### config.mk
export PLATFORM = ihp-sg13g2
export DESIGN_NAME = mem_access_ctrl
export DESIGN_NICKNAME = d
export VERILOG_FILES = /design/src/rtl/mem_pkg.sv /design/src/rtl/mem_byteen_gen.sv /design/src/rtl/mem_access_ctrl.sv
export SDC_FILE = /design/constraint.sdc
export NUM_CORES = 1
export LEC_CHECK = 0
export BUFFER_PORTS_ARGS = -buffer_cell sg13g2_buf_2
export CAP_MARGIN = 5
export CORE_MARGIN = 20
export CORE_UTILIZATION = 49
export DETAILED_ROUTE_END_ITERATION = 7
export HOLD_SLACK_MARGIN = 0.02
export PLACE_DENSITY = 0.79
export SYNTH_ARGS = -nofsm -noshare
export SYNTH_HDL_FRONTEND = slang
export SYNTH_SLANG_ARGS = --single-unit
### constraint.sdc
create_clock -name clk -period 1.4 [get_ports clk]
set_input_delay 0.14 -clock clk [delete_from_list [all_inputs] [get_ports clk]]
set_output_delay 0.14 -clock clk [all_outputs]
set_load 0.005 [all_outputs]
### src/rtl/mem_pkg.sv
//==============================================================================
// Module      : mem_pkg
// Description : Shared encodings for the M-stage data-memory access controller.
// Revision    : 1.0 - initial release
//==============================================================================
`default_nettype none

package mem_pkg;

    localparam logic [3:0] c_LD_NONE = 4'd0;
    localparam logic [3:0] c_LD_LW   = 4'd1;
    localparam logic [3:0] c_LD_LH   = 4'd2;
    localparam logic [3:0] c_LD_LHU  = 4'd3;
    localparam logic [3:0] c_LD_LB   = 4'd4;
    localparam logic [3:0] c_LD_LBU  = 4'd5;

    localparam logic [1:0] c_ST_NONE = 2'd0;
    localparam logic [1:0] c_ST_SW   = 2'd1;
    localparam logic [1:0] c_ST_SH   = 2'd2;
    localparam logic [1:0] c_ST_SB   = 2'd3;

    localparam logic [3:0] c_BE_WORD    = 4'b1111;
    localparam logic [3:0] c_BE_HALF_LO = 4'b0011;
    localparam logic [3:0] c_BE_HALF_HI = 4'b1100;
    localparam logic [3:0] c_BE_BYTE0   = 4'b0001;

    typedef enum logic [1:0] {
        S_IDLE = 2'd0,
        S_REQ  = 2'd1,
        S_WAIT = 2'd2,
        S_DONE = 2'd3
    } state_t;

    function automatic logic is_load(input logic [3:0] op);
        return (op >= c_LD_LW) && (op <= c_LD_LBU);
    endfunction

endpackage

`default_nettype wire

### src/rtl/mem_byteen_gen.sv
//==============================================================================
// Module      : mem_byteen_gen
// Description : Byte-enable, store-lane replication and alignment check.
// Revision    : 1.0 - initial release
//==============================================================================
`default_nettype none

module mem_byteen_gen
    import mem_pkg::*;
(
    input  logic [1:0]  addr_lo,
    input  logic [3:0]  loadop,
    input  logic [1:0]  storeop,
    input  logic [31:0] wdata_in,
    output logic [3:0]  byteen,
    output logic [31:0] wdata,
    output logic        aligned
);

    // A store takes precedence over a simultaneously encoded load.
    always_comb begin
        byteen  = c_BE_WORD;
        wdata   = wdata_in;
        aligned = 1'b1;
        if (storeop != c_ST_NONE) begin
            case (storeop)
                c_ST_SH: begin
                    byteen  = addr_lo[1] ? c_BE_HALF_HI : c_BE_HALF_LO;
                    wdata   = {2{wdata_in[15:0]}};
                    aligned = ~addr_lo[0];
                end
                c_ST_SB: begin
                    byteen = c_BE_BYTE0 << addr_lo;
                    wdata  = {4{wdata_in[7:0]}};
                end
                default: aligned = (addr_lo == 2'b00);
            endcase
        end else begin
            case (loadop)
                c_LD_LW:           aligned = (addr_lo == 2'b00);
                c_LD_LH, c_LD_LHU: aligned = ~addr_lo[0];
                default:           aligned = 1'b1;
            endcase
        end
    end

endmodule

`default_nettype wire

### src/rtl/mem_access_ctrl.sv
//==============================================================================
// Module      : mem_access_ctrl
// Description : M-stage load/store to request/grant/response bus bridge with stall.
// Revision    : 1.0 - initial release
//==============================================================================
`default_nettype none

module mem_access_ctrl
    import mem_pkg::*;
#(
    parameter int ADDR_W = 32
) (
    input  logic              clk,
    input  logic              reset,
    input  logic [ADDR_W-1:0] ALUresult_M,
    input  logic [31:0]       WriteData_M,
    input  logic [3:0]        Loadop,
    input  logic [1:0]        Storeop,
    output logic              stall_mem,
    output logic              misalign,
    output logic [31:0]       MemOutput_pre,
    output logic              mem_req,
    output logic              mem_we,
    output logic [ADDR_W-1:0] mem_addr,
    output logic [3:0]        mem_byteen,
    output logic [31:0]       mem_wdata,
    input  logic              mem_gnt,
    input  logic              mem_rvalid,
    input  logic [31:0]       mem_rdata
);

    state_t             r_state;
    state_t             w_state_nxt;
    logic               r_we;
    logic [ADDR_W-1:0]  r_addr;
    logic [3:0]         r_byteen;
    logic [31:0]        r_wdata;
    logic [31:0]        r_rdata;

    logic               w_acc_st;
    logic               w_acc;
    logic               w_aligned;
    logic [3:0]         w_byteen;
    logic [31:0]        w_wdata;
    logic               w_issue;
    logic               w_misalign;
    logic               w_capture;
    logic               w_stall;
    logic               w_req;

    mem_byteen_gen u_byteen_gen (
        .addr_lo  (ALUresult_M[1:0]),
        .loadop   (Loadop),
        .storeop  (Storeop),
        .wdata_in (WriteData_M),
        .byteen   (w_byteen),
        .wdata    (w_wdata),
        .aligned  (w_aligned)
    );

    assign w_acc_st = (Storeop != c_ST_NONE);
    assign w_acc    = w_acc_st | is_load(Loadop);

    always_ff @(posedge clk or negedge reset) begin
        if (!reset) begin
            r_state <= S_IDLE;
        end else begin
            r_state <= w_state_nxt;
        end
    end

    always_comb begin
        w_state_nxt = r_state;
        w_issue     = 1'b0;
        w_misalign  = 1'b0;
        w_capture   = 1'b0;
        w_stall     = 1'b0;
        w_req       = 1'b0;
        case (r_state)
            S_IDLE: begin
                if (w_acc) begin
                    if (w_aligned) begin
                        w_issue     = 1'b1;
                        w_stall     = 1'b1;
                        w_state_nxt = S_REQ;
                    end else begin
                        w_misalign = 1'b1;
                    end
                end
            end
            S_REQ: begin
                w_req   = 1'b1;
                w_stall = 1'b1;
                if (mem_gnt) begin
                    if (r_we) begin
                        w_state_nxt = S_DONE;
                    end else if (mem_rvalid) begin
                        w_capture   = 1'b1;
                        w_state_nxt = S_DONE;
                    end else begin
                        w_state_nxt = S_WAIT;
                    end
                end
            end
            S_WAIT: begin
                w_stall = 1'b1;
                if (mem_rvalid) begin
                    w_capture   = 1'b1;
                    w_state_nxt = S_DONE;
                end
            end
            default: w_state_nxt = S_IDLE;
        endcase
    end

    // Bus fields are latched once at issue so they stay stable until grant.
    always_ff @(posedge clk or negedge reset) begin
        if (!reset) begin
            r_we     <= 1'b0;
            r_addr   <= '0;
            r_byteen <= '0;
            r_wdata  <= '0;
            r_rdata  <= '0;
        end else begin
            if (w_issue) begin
                r_we     <= w_acc_st;
                r_addr   <= {ALUresult_M[ADDR_W-1:2], 2'b00};
                r_byteen <= w_byteen;
                r_wdata  <= w_wdata;
            end
            if (w_misalign) begin
                r_rdata <= '0;
            end else if (w_capture) begin
                r_rdata <= mem_rdata;
            end
        end
    end

    assign stall_mem     = w_stall;
    assign misalign      = w_misalign;
    assign mem_req       = w_req;
    assign mem_we        = r_we;
    assign mem_addr      = r_addr;
    assign mem_byteen    = r_byteen;
    assign mem_wdata     = r_wdata;
    assign MemOutput_pre = r_rdata;

endmodule

`default_nettype wire

# == Word level (Yosys, flattened, before mapping) ==
# Cells that the tools add are included.
# totals
reg_bits,101
latch_bits,0
ramBits,0
rom_bits,0
output_inout_bits,104
elab_cells,59
n_memories,0
# classes
addsub,0
mul,0
n_div,0
magnitude_cmp,2
eq_ne,11
shift,1
mux,29
n_bitwise,2
reduce_logical,8
# op_table
op,count
$mux 32,3
$pmux 32 s2,1
$mux 1,13
$eq 4x2->1 const B,2
$mux 2,4
$mux 4,2
$pmux 1 s2,4
$pmux 4 s2,1
$eq 2x2->1 const B,3
$ne 2x2->1 const B,3
$pmux 2 s3,1
$eq 4x1->1 const B,1
$ge 4x1->1 const B,1
$le 4x3->1 const B,1
$logic_not 2->1,2
$reduce_and 4->1,1
$reduce_bool 2->1,2
$reduce_or 2->1,2
$shl 1x2->4 const A,1
$eq 2x1->1 const B,1
$ne 2x1->1 const B,1
$logic_and 1x1->1,1
$not 1->1,1
$or 1x1->1,1

# == Depth between registers and ports, before layout ==
# Gate-level depths: netlist of the first run.
# logic_depth
ltp_word,8
depth_mapped,8
ltp_nobuf,5

# == By module ==
# Synthesis of the first run repeated with hierarchy kept, for this count alone.
# hier_totals
hier_cells,432
hier_area_um2,8814.9
# modules_own_cells
module,instances,cells_each,area_per_inst_um2
mem_access_ctrl,1,354,7947.7
mem_byteen_gen,1,78,867.2

# == Least setup slack after synthesis of the first run ==
# No wires, ideal clock.
# synth_path
kind,in2reg
startpoint,input port Storeop[1]
endpoint,register r_wdata[24] (netlist: mem_wdata[24])
setup_ns,0.122
arrival_ns,0.957
required_time_ns,1.278
setup_slack_ns,0.321
cell_stages,8
path_cell_list,buf_8 -> or2_1 -> a21oi_2 -> or3_1 -> and3_1 -> buf_8 -> buf_8 -> mux2_1
# synth_via
elab_chain_cells,6
elab_cells_between_ends,11
cone_classes,eq/ne (2); mux (7); bitwise (1); reduce/logical (1)
# synth_rtl
element,line,text
"start, declared",mem_access_ctrl.sv:18,"input logic [1:0] Storeop,"
$eq 2x2->1,mem_byteen_gen.sv:26,case (storeop)
$pmux 1 s2,mem_byteen_gen.sv:26,
$mux 1,mem_byteen_gen.sv:25,if (storeop != c_ST_NONE) begin
$mux 1,mem_access_ctrl.sv:82,if (w_aligned) begin
$mux 1,mem_access_ctrl.sv:81,if (w_acc) begin
$mux 1,mem_access_ctrl.sv:79,case (r_state)
"end signal, assigned",mem_access_ctrl.sv:129,r_wdata <= w_wdata;
"end, declared",mem_access_ctrl.sv:37,logic [31:0] r_wdata;
# Parallel ways exist; a longest one is shown, timed or not.
# A chain may end at the register's enable or synchronous reset.

# == Worst setup path in the final report of the first run ==
# layout_path
startpoint,input port ALUresult_M[1]
endpoint,output port misalign
# layout_via
elab_chain_cells,6
elab_cells_between_ends,7
cone_classes,mux (6); reduce/logical (1)
# layout_rtl
element,line,text
"start, declared",mem_access_ctrl.sv:15,"input logic [ADDR_W-1:0] ALUresult_M,"
$logic_not 2->1 *,"mem_byteen_gen.sv:36, mem_byteen_gen.sv:40",
$pmux 1 s2 (on tied branches),"mem_byteen_gen.sv:39, mem_byteen_gen.sv:26",
$mux 1 *,mem_byteen_gen.sv:25,
$mux 1 *,mem_access_ctrl.sv:82,
$mux 1 *,mem_access_ctrl.sv:81,
$mux 1 *,mem_access_ctrl.sv:79,
"end, declared",mem_access_ctrl.sv:20,"output logic misalign,"
# Every way passes the cells marked *; elsewhere a longest branch is shown, timed or not.

==> impl_summary.md, run 1 <==
Worst setup path
The signal arrival time at the worst endpoint is 1.19 ns. The launching element of the worst setup path is ALUresult_M[1]. The category of the most critical setup path is input pin to output port.

The delay of the slowest cell on the worst path is 0.35 ns. The signal on the critical path passes through dlygate4sd3_1, buf_2, a21oi_1, nor3_1, and2_2, buf_2. The cell with the most instances on the worst path is sg13g2_buf_2. The data required time at the worst endpoint is 1.26 ns.

The depth of the worst register-to-register path is 6. The critical path capture point type is an output port. The startpoint identified for the worst register-to-register timing path is r_state[0]. The count of buffer and inverter cells on the critical path is 3. Of all nets on the critical path, the largest fanout is 6. The type of origin of the critical path is an input pin. Among all stages on the critical path, the largest delay is contributed by sg13g2_dlygate4sd3_1. The critical path runs through a total of 6 cells. Across all register-to-register paths, the minimum setup slack is 0.17 ns.

The kind of cell adding the most delay to the critical path is buffers and inverters.

Global routing
The via count of the first global-routing pass is 4217. Entering global routing, the biggest net connects 17 pins. Summed over all layers, the global routing overflow is 0. The initial antenna violation count is 0. Global routing used 10.09% of the available tracks across all layers. The first-pass GRT wire length is 31800 um.

Final layout
With fillers left out, the area of the finished cells amounts to 0.01185 sq mm. The number of nets in the finished design is 823. The area occupied by multi-input gates is 0.002890 sq mm. The fill cell instance count of the final layout is 683. The area added between synthesis and finish is 44.73%.

The fraction of final layout cells with drive strength greater than 1 is 32.78%. The area taken by flip-flops and latches is 0.004948 sq mm. The number of antenna diodes is 0.

Synth
After synthesis, the largest family of logic cells by area is multiplexers. The area share of xor/xnor cells in the synthesized design is 0%. Synthesis inferred 101 register bits. The gate count after technology mapping is 387.

Sequential elements use 60.41% of the synthesized area. The area fraction of the dominant cell type after synthesis is 60.41%. The synthesized design spends more area on one cell type than any other, namely sg13g2_dfrbpq_1. The compound-gate portion of the synthesized area is 7.532%. The netlist area before placement is 0.008190 sq mm.

The commonest cells after synthesis are 101 x sg13g2_dfrbpq_1, 78 x sg13g2_mux2_1, 71 x sg13g2_nand2_1, 59 x sg13g2_a21oi_1, 12 x sg13g2_nor2b_1. The most frequently used flop master after synthesis is sg13g2_dfrbpq_1. After synthesis, the share of cell area in mux cells is 17.28%. The simple-gate share of the synthesized area is 10.46%.

The mean cell area of the mapped netlist is 21.16 sq um. For this run, the number of Yosys warnings is 1. The count of unique library cells instantiated by Yosys is 23. After synthesis, the cell types taking the most area are sg13g2_dfrbpq_1 60%, sg13g2_mux2_1 17%, sg13g2_a21oi_1 6.5%. The most instantiated library cell after synthesis is sg13g2_dfrbpq_1.

Power and ir drop
The analysis attributes to cell leakage a power of 370.9 nW. The power spent charging and discharging nets is 2.488 mW. Registers are responsible for 57.2% of the overall power. The internal power is 8.519 mW. The switching share of power is 22.60%. The combinational share of power is 28.3%. In this run the power density over the cells is 928.6 mW/mm^2. The maximum VDD drop is 19.94 mV. The part of the total power dissipated in the clock network is 14.6%.

Drt
Detailed routing placed a total of 442 um of wire on Metal4. The routed wirelength normalized by instance count is 29.61 um. Before antenna repair, the detailed router went through 6 iterations.

The routed length on Metal2 is 12320 um. The antenna violation net count after detailed routing is 0. The final wirelength is 21500 um.

The total Metal3 wirelength after detailed routing is 8730 um. The vias per cell is 5.561. Across all layers, the routed design uses 4037 vias.

The detailed router finished its first iteration with 149 violations. After detailed routing, the number of remaining DRC violations is 0.

Timing
Between clock sinks in the finished design, the worst skew comes to 0.005290 ns. Setup violations remaining at the end of the flow were counted as 0. The upper clock frequency limit is 0.7504 GHz. Subtracting the final worst setup slack from the clock period gives 1.333 ns. The max-fanout violation count came to 1. In the finished design, the share of the clock period the worst path needs comes to 95.19%. Setup repair after global routing left no endpoint under its margin. The final number of max-transition violations is 0.

The count of endpoints failing hold in the final timing report was 0. The relative slew slack is 86.01%. For the pin with the worst max-slew slack, the measured transition is 0.3507 ns.

Hold timing on the final database bottoms out at a slack of 0.04151 ns. In the post-route analysis, the smallest setup slack over all paths is 0.06735 ns.

Floorplan
From bottom edge to top edge, the die measures 169.3 um. Tap insertion was completed with 0 tapcells. The die is 169.3 um wide. The area of the core is 0.01611 sq mm.

For this design the top-level I/O count stands at 210. Once the floorplan was initialized, standard cells occupied 50.85% of the core. The full die area is 0.02866 sq mm. The initialized floorplan defines 33 standard-cell rows.

Hold path
The worst hold path begins at WriteData_M[2]. The hold-critical path depth is 2. In this run the worst hold path is classified as input pin to register.

Clock tree
The TritonCTS buffer count is 17. At the later pin of the worst-skew pair, clock insertion delay measures 0.34 ns. The clock drives 101 sinks. The number of H-tree levels is 4. In this run the post-CTS setup repair buffer count came out at 0. The clock tree buffer depth is 2. The clock tree root buffer cell is sg13g2_buf_4. TritonCTS built the clock tree. The register clock-pin slew on the reported worst setup and hold paths is 0.04 ns.

Placement
The worst setup slack before clock tree synthesis is -0.08530 ns. The global placement routability congestion is 0.5876. After detailed placement, the total cell area comes to 0.01022 sq mm.

The HPWL reported at the end of detailed placement is 16030 um. Input and output buffers added on the ports amount to 207.

Run status
The checks that failed: max-fanout violations. The run finished, with violations left.

Flow run
The number of violations of the max-capacitance limit is 0.
[worst register-to-register path: stages (launching register included)]
cell and delay [ns]:
sg13g2_dfrbpq_1 0.22, sg13g2_nor2b_1 0.17, sg13g2_a21o_1 0.14, sg13g2_and2_1 0.18, sg13g2_buf_1 0.19, sg13g2_nand2_1 0.11, sg13g2_a21oi_1 0.09
[sequential cells by signal, summed over array words and instances, names as in the netlist]
name / cells
r_state: 2
mem_byteen: 4
mem_addr: 30
mem_we: 1
mem_wdata: 32
MemOutput_pre: 32
[cells by family (layout without fill, tap and decap cells)]
family | count (synthesis) | after routing
compound gates | 66 | 66
mux | 78 | 78
flops | 101 | 101
other cells | 1 | 2
simple gates | 110 | 110
buf+inv | 31 | 369
[metrics by stage]
step | total power, mW | utilization, % | setup TNS [ns] | cells
global placement | 9.158 | 63.42 | 0 | 625
floorplan | 7.675 | - | 0 | 388
finish | 11.01 | 73.59 | 0 | 726
CTS | 10.99 | 73.47 | 0 | 725
global route | 11.51 | 73.59 | 0 | 726
detailed placement | 9.277 | 63.47 | -0.6351 | 626
[cell usage in the layout (no fill, tap or decap), types with 3 or more instances in the layout]
cell type | netlist | layout
sg13g2_buf_2 | 6 | 216
sg13g2_dfrbpq_1 | 101 | 101
sg13g2_mux2_1 | 78 | 78
sg13g2_dlygate4sd3_1 | 0 | 72
sg13g2_nand2_1 | 71 | 71
sg13g2_a21oi_1 | 59 | 59
sg13g2_buf_1 | 11 | 44
sg13g2_buf_8 | 7 | 18
sg13g2_inv_1 | 6 | 17
sg13g2_nor2b_1 | 12 | 12
sg13g2_nor2_1 | 11 | 11
sg13g2_nand2b_1 | 4 | 4
sg13g2_and2_1 | 4 | 3
sg13g2_or2_1 | 3 | 3
sg13g2_o21ai_1 | 3 | 3
[final timing paths]
path | end
worst max-delay path | misalign
worst min-delay path | mem_wdata[2]
worst max register to register | MemOutput_pre[8]
worst min register to register | mem_byteen[2]
max in group asynchronous | MemOutput_pre[26]
min in group asynchronous | MemOutput_pre[12]
[power by group through the flow]
| stage | Sequential [mW] | Combinational (mW) | Clock (mW) |
|---|---|---|---|
| floorplan | 6.24 | 1.44 | 0 |
| global placement | 6.27 | 2.89 | 0 |
| detailed placement | 6.31 | 2.97 | 0 |
| CTS | 6.27 | 3.10 | 1.62 |
| global route | 6.40 | 3.39 | 1.72 |
| finish | 6.29 | 3.11 | 1.60 |
[final cells by class]
cell class              count  area share (%)
flip-flops and latches    101           41.74
repair buffers            335           29.66
multi-input cells         254           24.38
clock buffers              17           3.306
clock inverters            11          0.5051
inverters                   6          0.2755
tie cells                   2          0.1225
[metal layers]
| metal | track usage, % | share of wire [%] | vias up |
|---|---|---|---|
| Metal1 | - | - | 2065 |
| Metal5 | 0 | 0 | - |
| Metal3 | 14.30 | 41 | 79 |
| Metal4 | 0.1766 | 2.1 | 0 |
| Metal2 | 27.53 | 57 | 1893 |
[what timing repair did]
action	in CTS	in global routing
resized for setup	0	2
endpoints found under the hold margin	71	1
hold buffers	71	1
setup endpoints to repair	0	9
No activity file was read; power rests on OpenSTA's default activity.
==> run 2, diff against run 1 <==
Settings changed: CORE_UTILIZATION 49 to 50, SYNTH_HIERARCHICAL set to 1.
==> impl_summary.md, run 2 <==
Floorplan
The number of cell rows is 34. The full die area is 0.02985 sq mm. During tapcell insertion the tool placed 0 well taps. The core region is 0.01703 sq mm.

The die height is 172.8 um. The starting utilization of the core area is 51.78%. The x dimension of the die is 172.8 um. Pin placement for this block handled 210 I/O pins.

Final layout
For this run, the number of standard cells in the final layout without fillers is 759. Compared with the post-synthesis result, the final layout area differs by 39.33%. The area occupied by multi-input gates is 0.003377 sq mm.

Summing all non-filler instances in the final layout gives an area of 0.01228 sq mm. The post-route netlist has 31.49% of its cells at a drive strength greater than 1. The library cell used most frequently in the layout, excluding fill and tap cells, is sg13g2_buf_2. In the layout the commonest cells are 218 x sg13g2_buf_2, 101 x sg13g2_dfrbpq_1, 82 x sg13g2_mux2_1. The layout has 714 filler cells. Registers take 0.004948 sq mm. The number of antenna diodes is 0.

The number of nets in the finished design is 856.

Clock tree
The clock net in this run drives a total of 101 sinks. At the later pin of the worst-skew pair, clock insertion delay measures 0.33 ns. The number of H-tree levels is 4. After clock tree synthesis, the clock-pin slew on the worst setup and hold paths is 0.04 ns. The clock tree buffer depth is 2.

The clock tree from TritonCTS is done. CTS placed an instance of sg13g2_buf_4 at the clock tree root. The TritonCTS buffer count is 17.

Timing
The relative slew slack is 90.94%. The max-fanout violation count was 1. Setup violations remaining at the end of the flow were counted as 0. The accumulated negative setup slack is 0 ns.

The transition time at the pin with the least slew margin is 0.2273 ns. The count of endpoints failing hold in the final timing report is 0. The final clock period utilization by the worst path is 92.68%. The final number of max-transition violations is 0. The worst clock skew is 0.005274 ns.

The upper clock frequency limit is 0.7707 GHz. Subtracting the final worst setup slack from the clock period gives 1.298 ns. Setup repair after global routing left no endpoint under its margin. Across all hold checks on the routed design, the worst slack comes to 0.04391 ns.

Worst setup path
The critical path goes through nand3b_1, o21ai_1, buf_1, buf_1, nand3_1, a21oi_1. The reg-to-reg setup timing slack is 0.10 ns. For the worst flop-to-flop path, the logic depth is 6. The delay of the slowest cell on the worst path is 0.24 ns.

The category of the most critical setup path is register to register. Data on the critical path is required at its endpoint by 1.60 ns. Data arrives at the worst endpoint at 1.50 ns. In this run the worst path has a maximum fanout of 8. The type of origin of the critical path is a register. In this design, the critical path's most frequently occurring cell is sg13g2_buf_1.

The critical path capture point type is a register. In this run the critical register-to-register path is captured at MemOutput_pre[28]. Together, buffers and inverters on the worst path number 2. The cell type of the slowest stage on the worst timing path is sg13g2_dfrbpq_1. The kind of cell adding the most delay to the critical path is buffers and inverters.

The beginning of the worst register-to-register path is r_state[0].

Synth
After synthesis the cells add up to 0.008816 sq mm. The gate count after technology mapping is 432. After synthesis, the most frequently instantiated cells are 101 x sg13g2_dfrbpq_1, 82 x sg13g2_mux2_1, 51 x sg13g2_a21oi_1, 34 x sg13g2_and2_1.

The mean cell area of the mapped netlist is 20.41 sq um. After synthesis, the largest area contributor takes up 56.13% of total cell area. Among all cell types in the netlist, the one instantiated most often is sg13g2_dfrbpq_1.

The most area-hungry cell type in the Yosys netlist is sg13g2_dfrbpq_1. The synthesized design contains 101 register bits. The most frequently used flop master after synthesis is sg13g2_dfrbpq_1. Sequential elements use 56.13% of the synthesized area. During synthesis, Yosys emitted a total of 4 warnings.

In this run, distinct cell masters in the synthesized netlist total 26. Ranked by total cell area, the synthesized netlist is headed by sg13g2_dfrbpq_1 56%, sg13g2_mux2_1 17%, sg13g2_a21oi_1 5.2%.

Drt
The vias after detailed routing is 4485. Dividing the detail-routed via count by the number of cells gives 5.909. The routed wirelength normalized by instance count is 30.00 um. The first TritonRoute pass finished after 4 iterations. The antenna violation net count after detailed routing is 0.

For this block, the initial DRC count from the detailed router was 306. The final wirelength is 22770 um. The remaining design rule violation count is 0.

Power and ir drop
The leakage power is 409.8 nW. The power density over the cells is 942.2 mW/mm^2. The maximum VDD drop is 8.859 mV. Total power for the finished layout comes to 11.57 mW.

Run status
The run finished, with violations left. The checks that failed: max-fanout violations.

Global routing
Global routing consumed, on the Metal2 layer, 25.18% of the routing resources. In this run the most used layer during global routing was Metal2. Global routing used 16.39% of the available Metal3 tracks.

The maximum number of pins on one net before global-route repair is 17. The first global-routing pass estimated 33710 um of wire. In the global route stage, Metal4 resource usage came out at 0.09269%. The via count of the first global-routing pass is 4695. For this run the aggregate overflow at the end of global routing stands at 0. The global-route usage over all layers is 10.17%.

The initial antenna violation count came to 0.

Placement
Routability-driven placement finished with a final weighted congestion of 0.6036. The instance area after placement is 0.01075 sq mm. The HPWL reported at the end of detailed placement is 17680 um. During placement, the flow inserted port buffers numbering 207. The number of placed instances, taps included, is 664.

Hold path
The worst hold path begins at mem_rvalid. The end point of the worst hold path is MemOutput_pre[0]. The worst hold path was traced through 3 stages. The kind of path behind the tightest hold check is input pin to register.

Flow run
The number of violations of the max-capacitance limit is 0.
## run 2: cell count changes after synthesis, sizes merged, moves of 5 or more
cell / previous run / this run
buf: 25 / 44
and2: 4 / 34
nand2: 71 / 3
a21oi: 60 / 52
nand3: 1 / 33
a22oi: 0 / 33
o21ai: 3 / 8
## run 2: area by class of cell
cell class / instances / area share [%]
clock buffer: 17 / 3.191
clock inverter: 11 / 0.4874
inverter: 3 / 0.1329
multi-input combinational: 283 / 27.49
sequential: 101 / 40.28
tie: 2 / 0.1182
timing repair buffer: 342 / 28.30
## run 2: per-layer routing
| metal | up-vias | routed length [um] |
|---|---|---|
| Metal1 | 2258 | - |
| Metal5 | - | 0 |
| Metal2 | 2125 | 11880 |
| Metal4 | 0 | 463 |
| Metal3 | 102 | 10420 |
## run 2: timing repair
action,in CTS,in global routing
resized for setup,0,0
setup endpoints to repair,1,0
setup buffers,1,0
endpoints found under the hold margin,63,3
hold buffers,63,3
## run 2: power by group
group	internal (mW)	total, mW	switching [mW]
clock network	0.886	1.60	0.716
registers	5.83	6.43	0.601
logic	2.09	3.54	1.45
## run 2: per-stage QoR
stage                     utilization [%]  setup slack (ns)
after global placement              63.12           0.08176
after CTS                           71.86            0.1230
final                               72.14            0.1024
after global routing                72.14          0.007054
after floorplan                         -            0.2759
after detailed placement            63.12           0.03520
## run 2: worst max-delay path by stage
stage                                   end  slack, ns  cells past startpoint        from
after floorplan               mem_wdata[29]       0.28                     10  Storeop[0]
after global placement    MemOutput_pre[20]       0.08                      8   Loadop[2]
after detailed placement  MemOutput_pre[20]       0.04                      8  Storeop[0]
after CTS                      mem_wdata[7]       0.12                      6  r_state[1]
after global routing      MemOutput_pre[22]      0.007                      6  r_state[0]
final                     MemOutput_pre[28]       0.10                      6  r_state[0]
## run 2: cells by family after synthesis
family	synth area share (%)
compound gates	10.61
buf+inv	5.496
flops	56.13
mux	16.88
other cells	0.08233
simple gates	10.81
## run 2: worst min-delay path, stage by stage
cell and delay, ns:
sg13g2_buf_2 0.10, sg13g2_nand3_1 0.06, sg13g2_a21oi_1 0.05
==> run 3, diff against run 2 <==
Settings changed: CORE_ASPECT_RATIO set to 0.5, RECOVER_POWER set to 100.
==> impl_summary.md, run 3 (same netlist as run 2, synthesis figures left out) <==
Final layout
The area added between synthesis and finish is 35.23%. In the final layout, the share of cells above drive strength 1 is 18.84%. After the last flow step, the layout net total stands at 819. Leaving out fill and tap cells, the most frequent cells in the layout are 158 x sg13g2_buf_1, 110 x sg13g2_buf_2, 101 x sg13g2_dfrbpq_1. Leaving out fill and tap cells, the most frequent cell in the layout is sg13g2_buf_1.

0 antenna diodes ended up in the layout. The finished layout holds 722 standard cells, fillers aside. Fill cells in the final layout number 788.

Worst setup path
The type of origin of the critical path is a register. The delay of the slowest cell on the worst path is 0.22 ns. The slowest stage of the critical path is the sg13g2_dfrbpq_1 cell. Of all nets on the critical path, the largest fanout is 8. Walking the worst path, the cells encountered are or2_1, or2_1, nor2_2, buf_8, buf_1, mux2_1. The cell with the most instances on the worst path is sg13g2_or2_1. The critical path capture point type is a register. The worst setup path is of the register to register kind. The data required time at the worst endpoint is 1.57 ns. The signal arrival time at the worst endpoint is 1.50 ns.

Floorplan
The area of the core is 0.01698 sq mm. The x dimension of the die is 227.8 um. The number of ports placed on the die boundary is 210. The die height is 133.9 um. The starting utilization of the core area is 51.91%. The floorplan has 24 rows. The full die area is 0.03050 sq mm. Across the placement rows, the number of tap cells is 0.

Timing
The worst path uses 94.40% of the clock period. The final number of max-transition violations is 0. The final worst setup slack is 0.07845 ns. Subtracting the final worst setup slack from the clock period gives 1.322 ns. The relative slew slack is 90.88%. For the pin with the worst max-slew slack, the measured transition is 0.2286 ns. The upper clock frequency limit is 0.7567 GHz.

Setup repair after global routing left no endpoint under its margin. The count of endpoints failing hold in the final timing report is 0. The final setup violation count is 0. The clock arrives with 0.003876 ns of skew. Across all hold checks on the routed design, the worst slack comes to 0.03148 ns.

The max-fanout violation count was 1. For the final routed database, the setup TNS stands at 0 ns.

Placement
The count of port buffers added during placement is 207. The worst setup slack before clock tree synthesis is 0.05974 ns. Once placement completed, the tool counted placed cells totaling 663. The global placement routability congestion is 0.5199. The HPWL after detailed placement is 17380 um.

Run status
The run finished, with violations left. The checks that failed: max-fanout violations.

Global routing
The initial antenna violation count came to 0. The maximum number of pins on one net before global-route repair is 17. The global-route usage over all layers is 9.415%. The first global-routing pass estimated 32240 um of wire. The via count of the first global-routing pass is 4381. The overall overflow remaining after global route is 0.

Power and ir drop
The leakage power is 412.3 nW. The internal power is 9.384 mW. The clock network burns 21.2% of the power. Sequential cells account for 52.2% of the total power. The power spent charging and discharging nets is 2.822 mW. Of the total power, combinational logic draws 26.6%. The maximum VDD drop is 14.04 mV. The power density over the cells is 1024 mW/mm^2. The switching share of power is 23.12%.

Drt
In the final routing, the length of wire on Metal2 measures 13100 um. The antenna violation net count after detailed routing is 0. Dividing the detail-routed via count by the number of cells gives 5.927. The vias after detailed routing is 4279.

The pre-antenna-repair detailed-routing pass consisted of 5 iterations. The total Metal3 wirelength after detailed routing is 8176 um. The highest routed metal layer is Metal4.

In the detailed route, the total length drawn on Metal4 is 501 um. The final wirelength is 21770 um. The detailed router finished its first iteration with 307 violations.

The routed wirelength normalized by instance count is 30.16 um. The remaining design rule violation count is 0.

Flow run
Max-cap violations in this run came to 0.

Hold path
In this run the worst hold path is classified as input pin to register.

Clock tree
The register clock-pin slew on the reported worst setup and hold paths is 0.03 ns. The number of H-tree levels is 4. The insertion delay to the later sink of the worst-skew pair is 0.29 ns. Buffers inserted during clock tree synthesis total 17. CTS saw 101 sinks.

The clock tree buffer depth is 2. The clock tree from TritonCTS is done. The tree is rooted in a sg13g2_buf_8.
[run 3: timing repair]
item                      CTS  global route
hold endpoints to repair   27             4
resized for setup           0             0
hold buffers               27             4
setup buffers               0             0
[run 3: final timing paths]
check,start,end,slack (ns),depth (start not counted)
max in group asynchronous,reset,mem_wdata[31],0.74,3
worst max register to register,r_state[0],mem_wdata[27],0.08,6
worst min-delay path,mem_rdata[6],MemOutput_pre[6],0.03,3
worst max-delay path,r_state[0],mem_wdata[27],0.08,6
min in group asynchronous,reset,mem_addr[7],0.34,2
worst min register to register,mem_addr[28],mem_addr[28],0.31,1
[run 3: through the flow]
stage | area, sq um | utilization (%) | power, mW
2_1_floorplan | 8823 | - | 8.139
3_3_place_gp | 10840 | 63.84 | 9.814
3_5_place_dp | 10840 | 63.84 | 9.940
4_1_cts | 12090 | 71.20 | 12.61
5_1_grt | 11920 | 70.20 | 12.76
6_report | 11920 | 70.20 | 12.21
[run 3: area by class of cell]
type                       count  area [sq um]  area share [%]
sequential                   101          4948           41.50
multi-input combinational    283          3369           28.26
timing repair buffer         305          2765           23.19
clock buffer                  17         749.3           6.285
clock inverter                11         59.88          0.5022
inverter                       3         16.33          0.1370
tie                            2         14.52          0.1217
[run 3: worst max-delay path: cells and delay by family (launching register included)]
family | cells | cell delay, ns
and+or+nand+nor | 3 | 0.48
buffers and inverters | 2 | 0.31
DFF | 1 | 0.22
muxes | 1 | 0.20
[run 3: layer usage]
layer / global-route usage [%] / up-vias
Metal1: - / 2184
Metal3: 12.72 / 86
Metal4: 0 / 0
Metal2: 26.72 / 2009
Metal5: 0 / -
[run 3: power by group through the flow]
stage               Clock (mW)  Combinational, mW  Sequential, mW
floorplan                    0               1.81            6.33
global placement             0               3.43            6.38
detailed placement           0               3.54            6.40
CTS                       2.63               3.59            6.39
global route              2.73               3.55            6.48
finish                    2.59               3.25            6.37
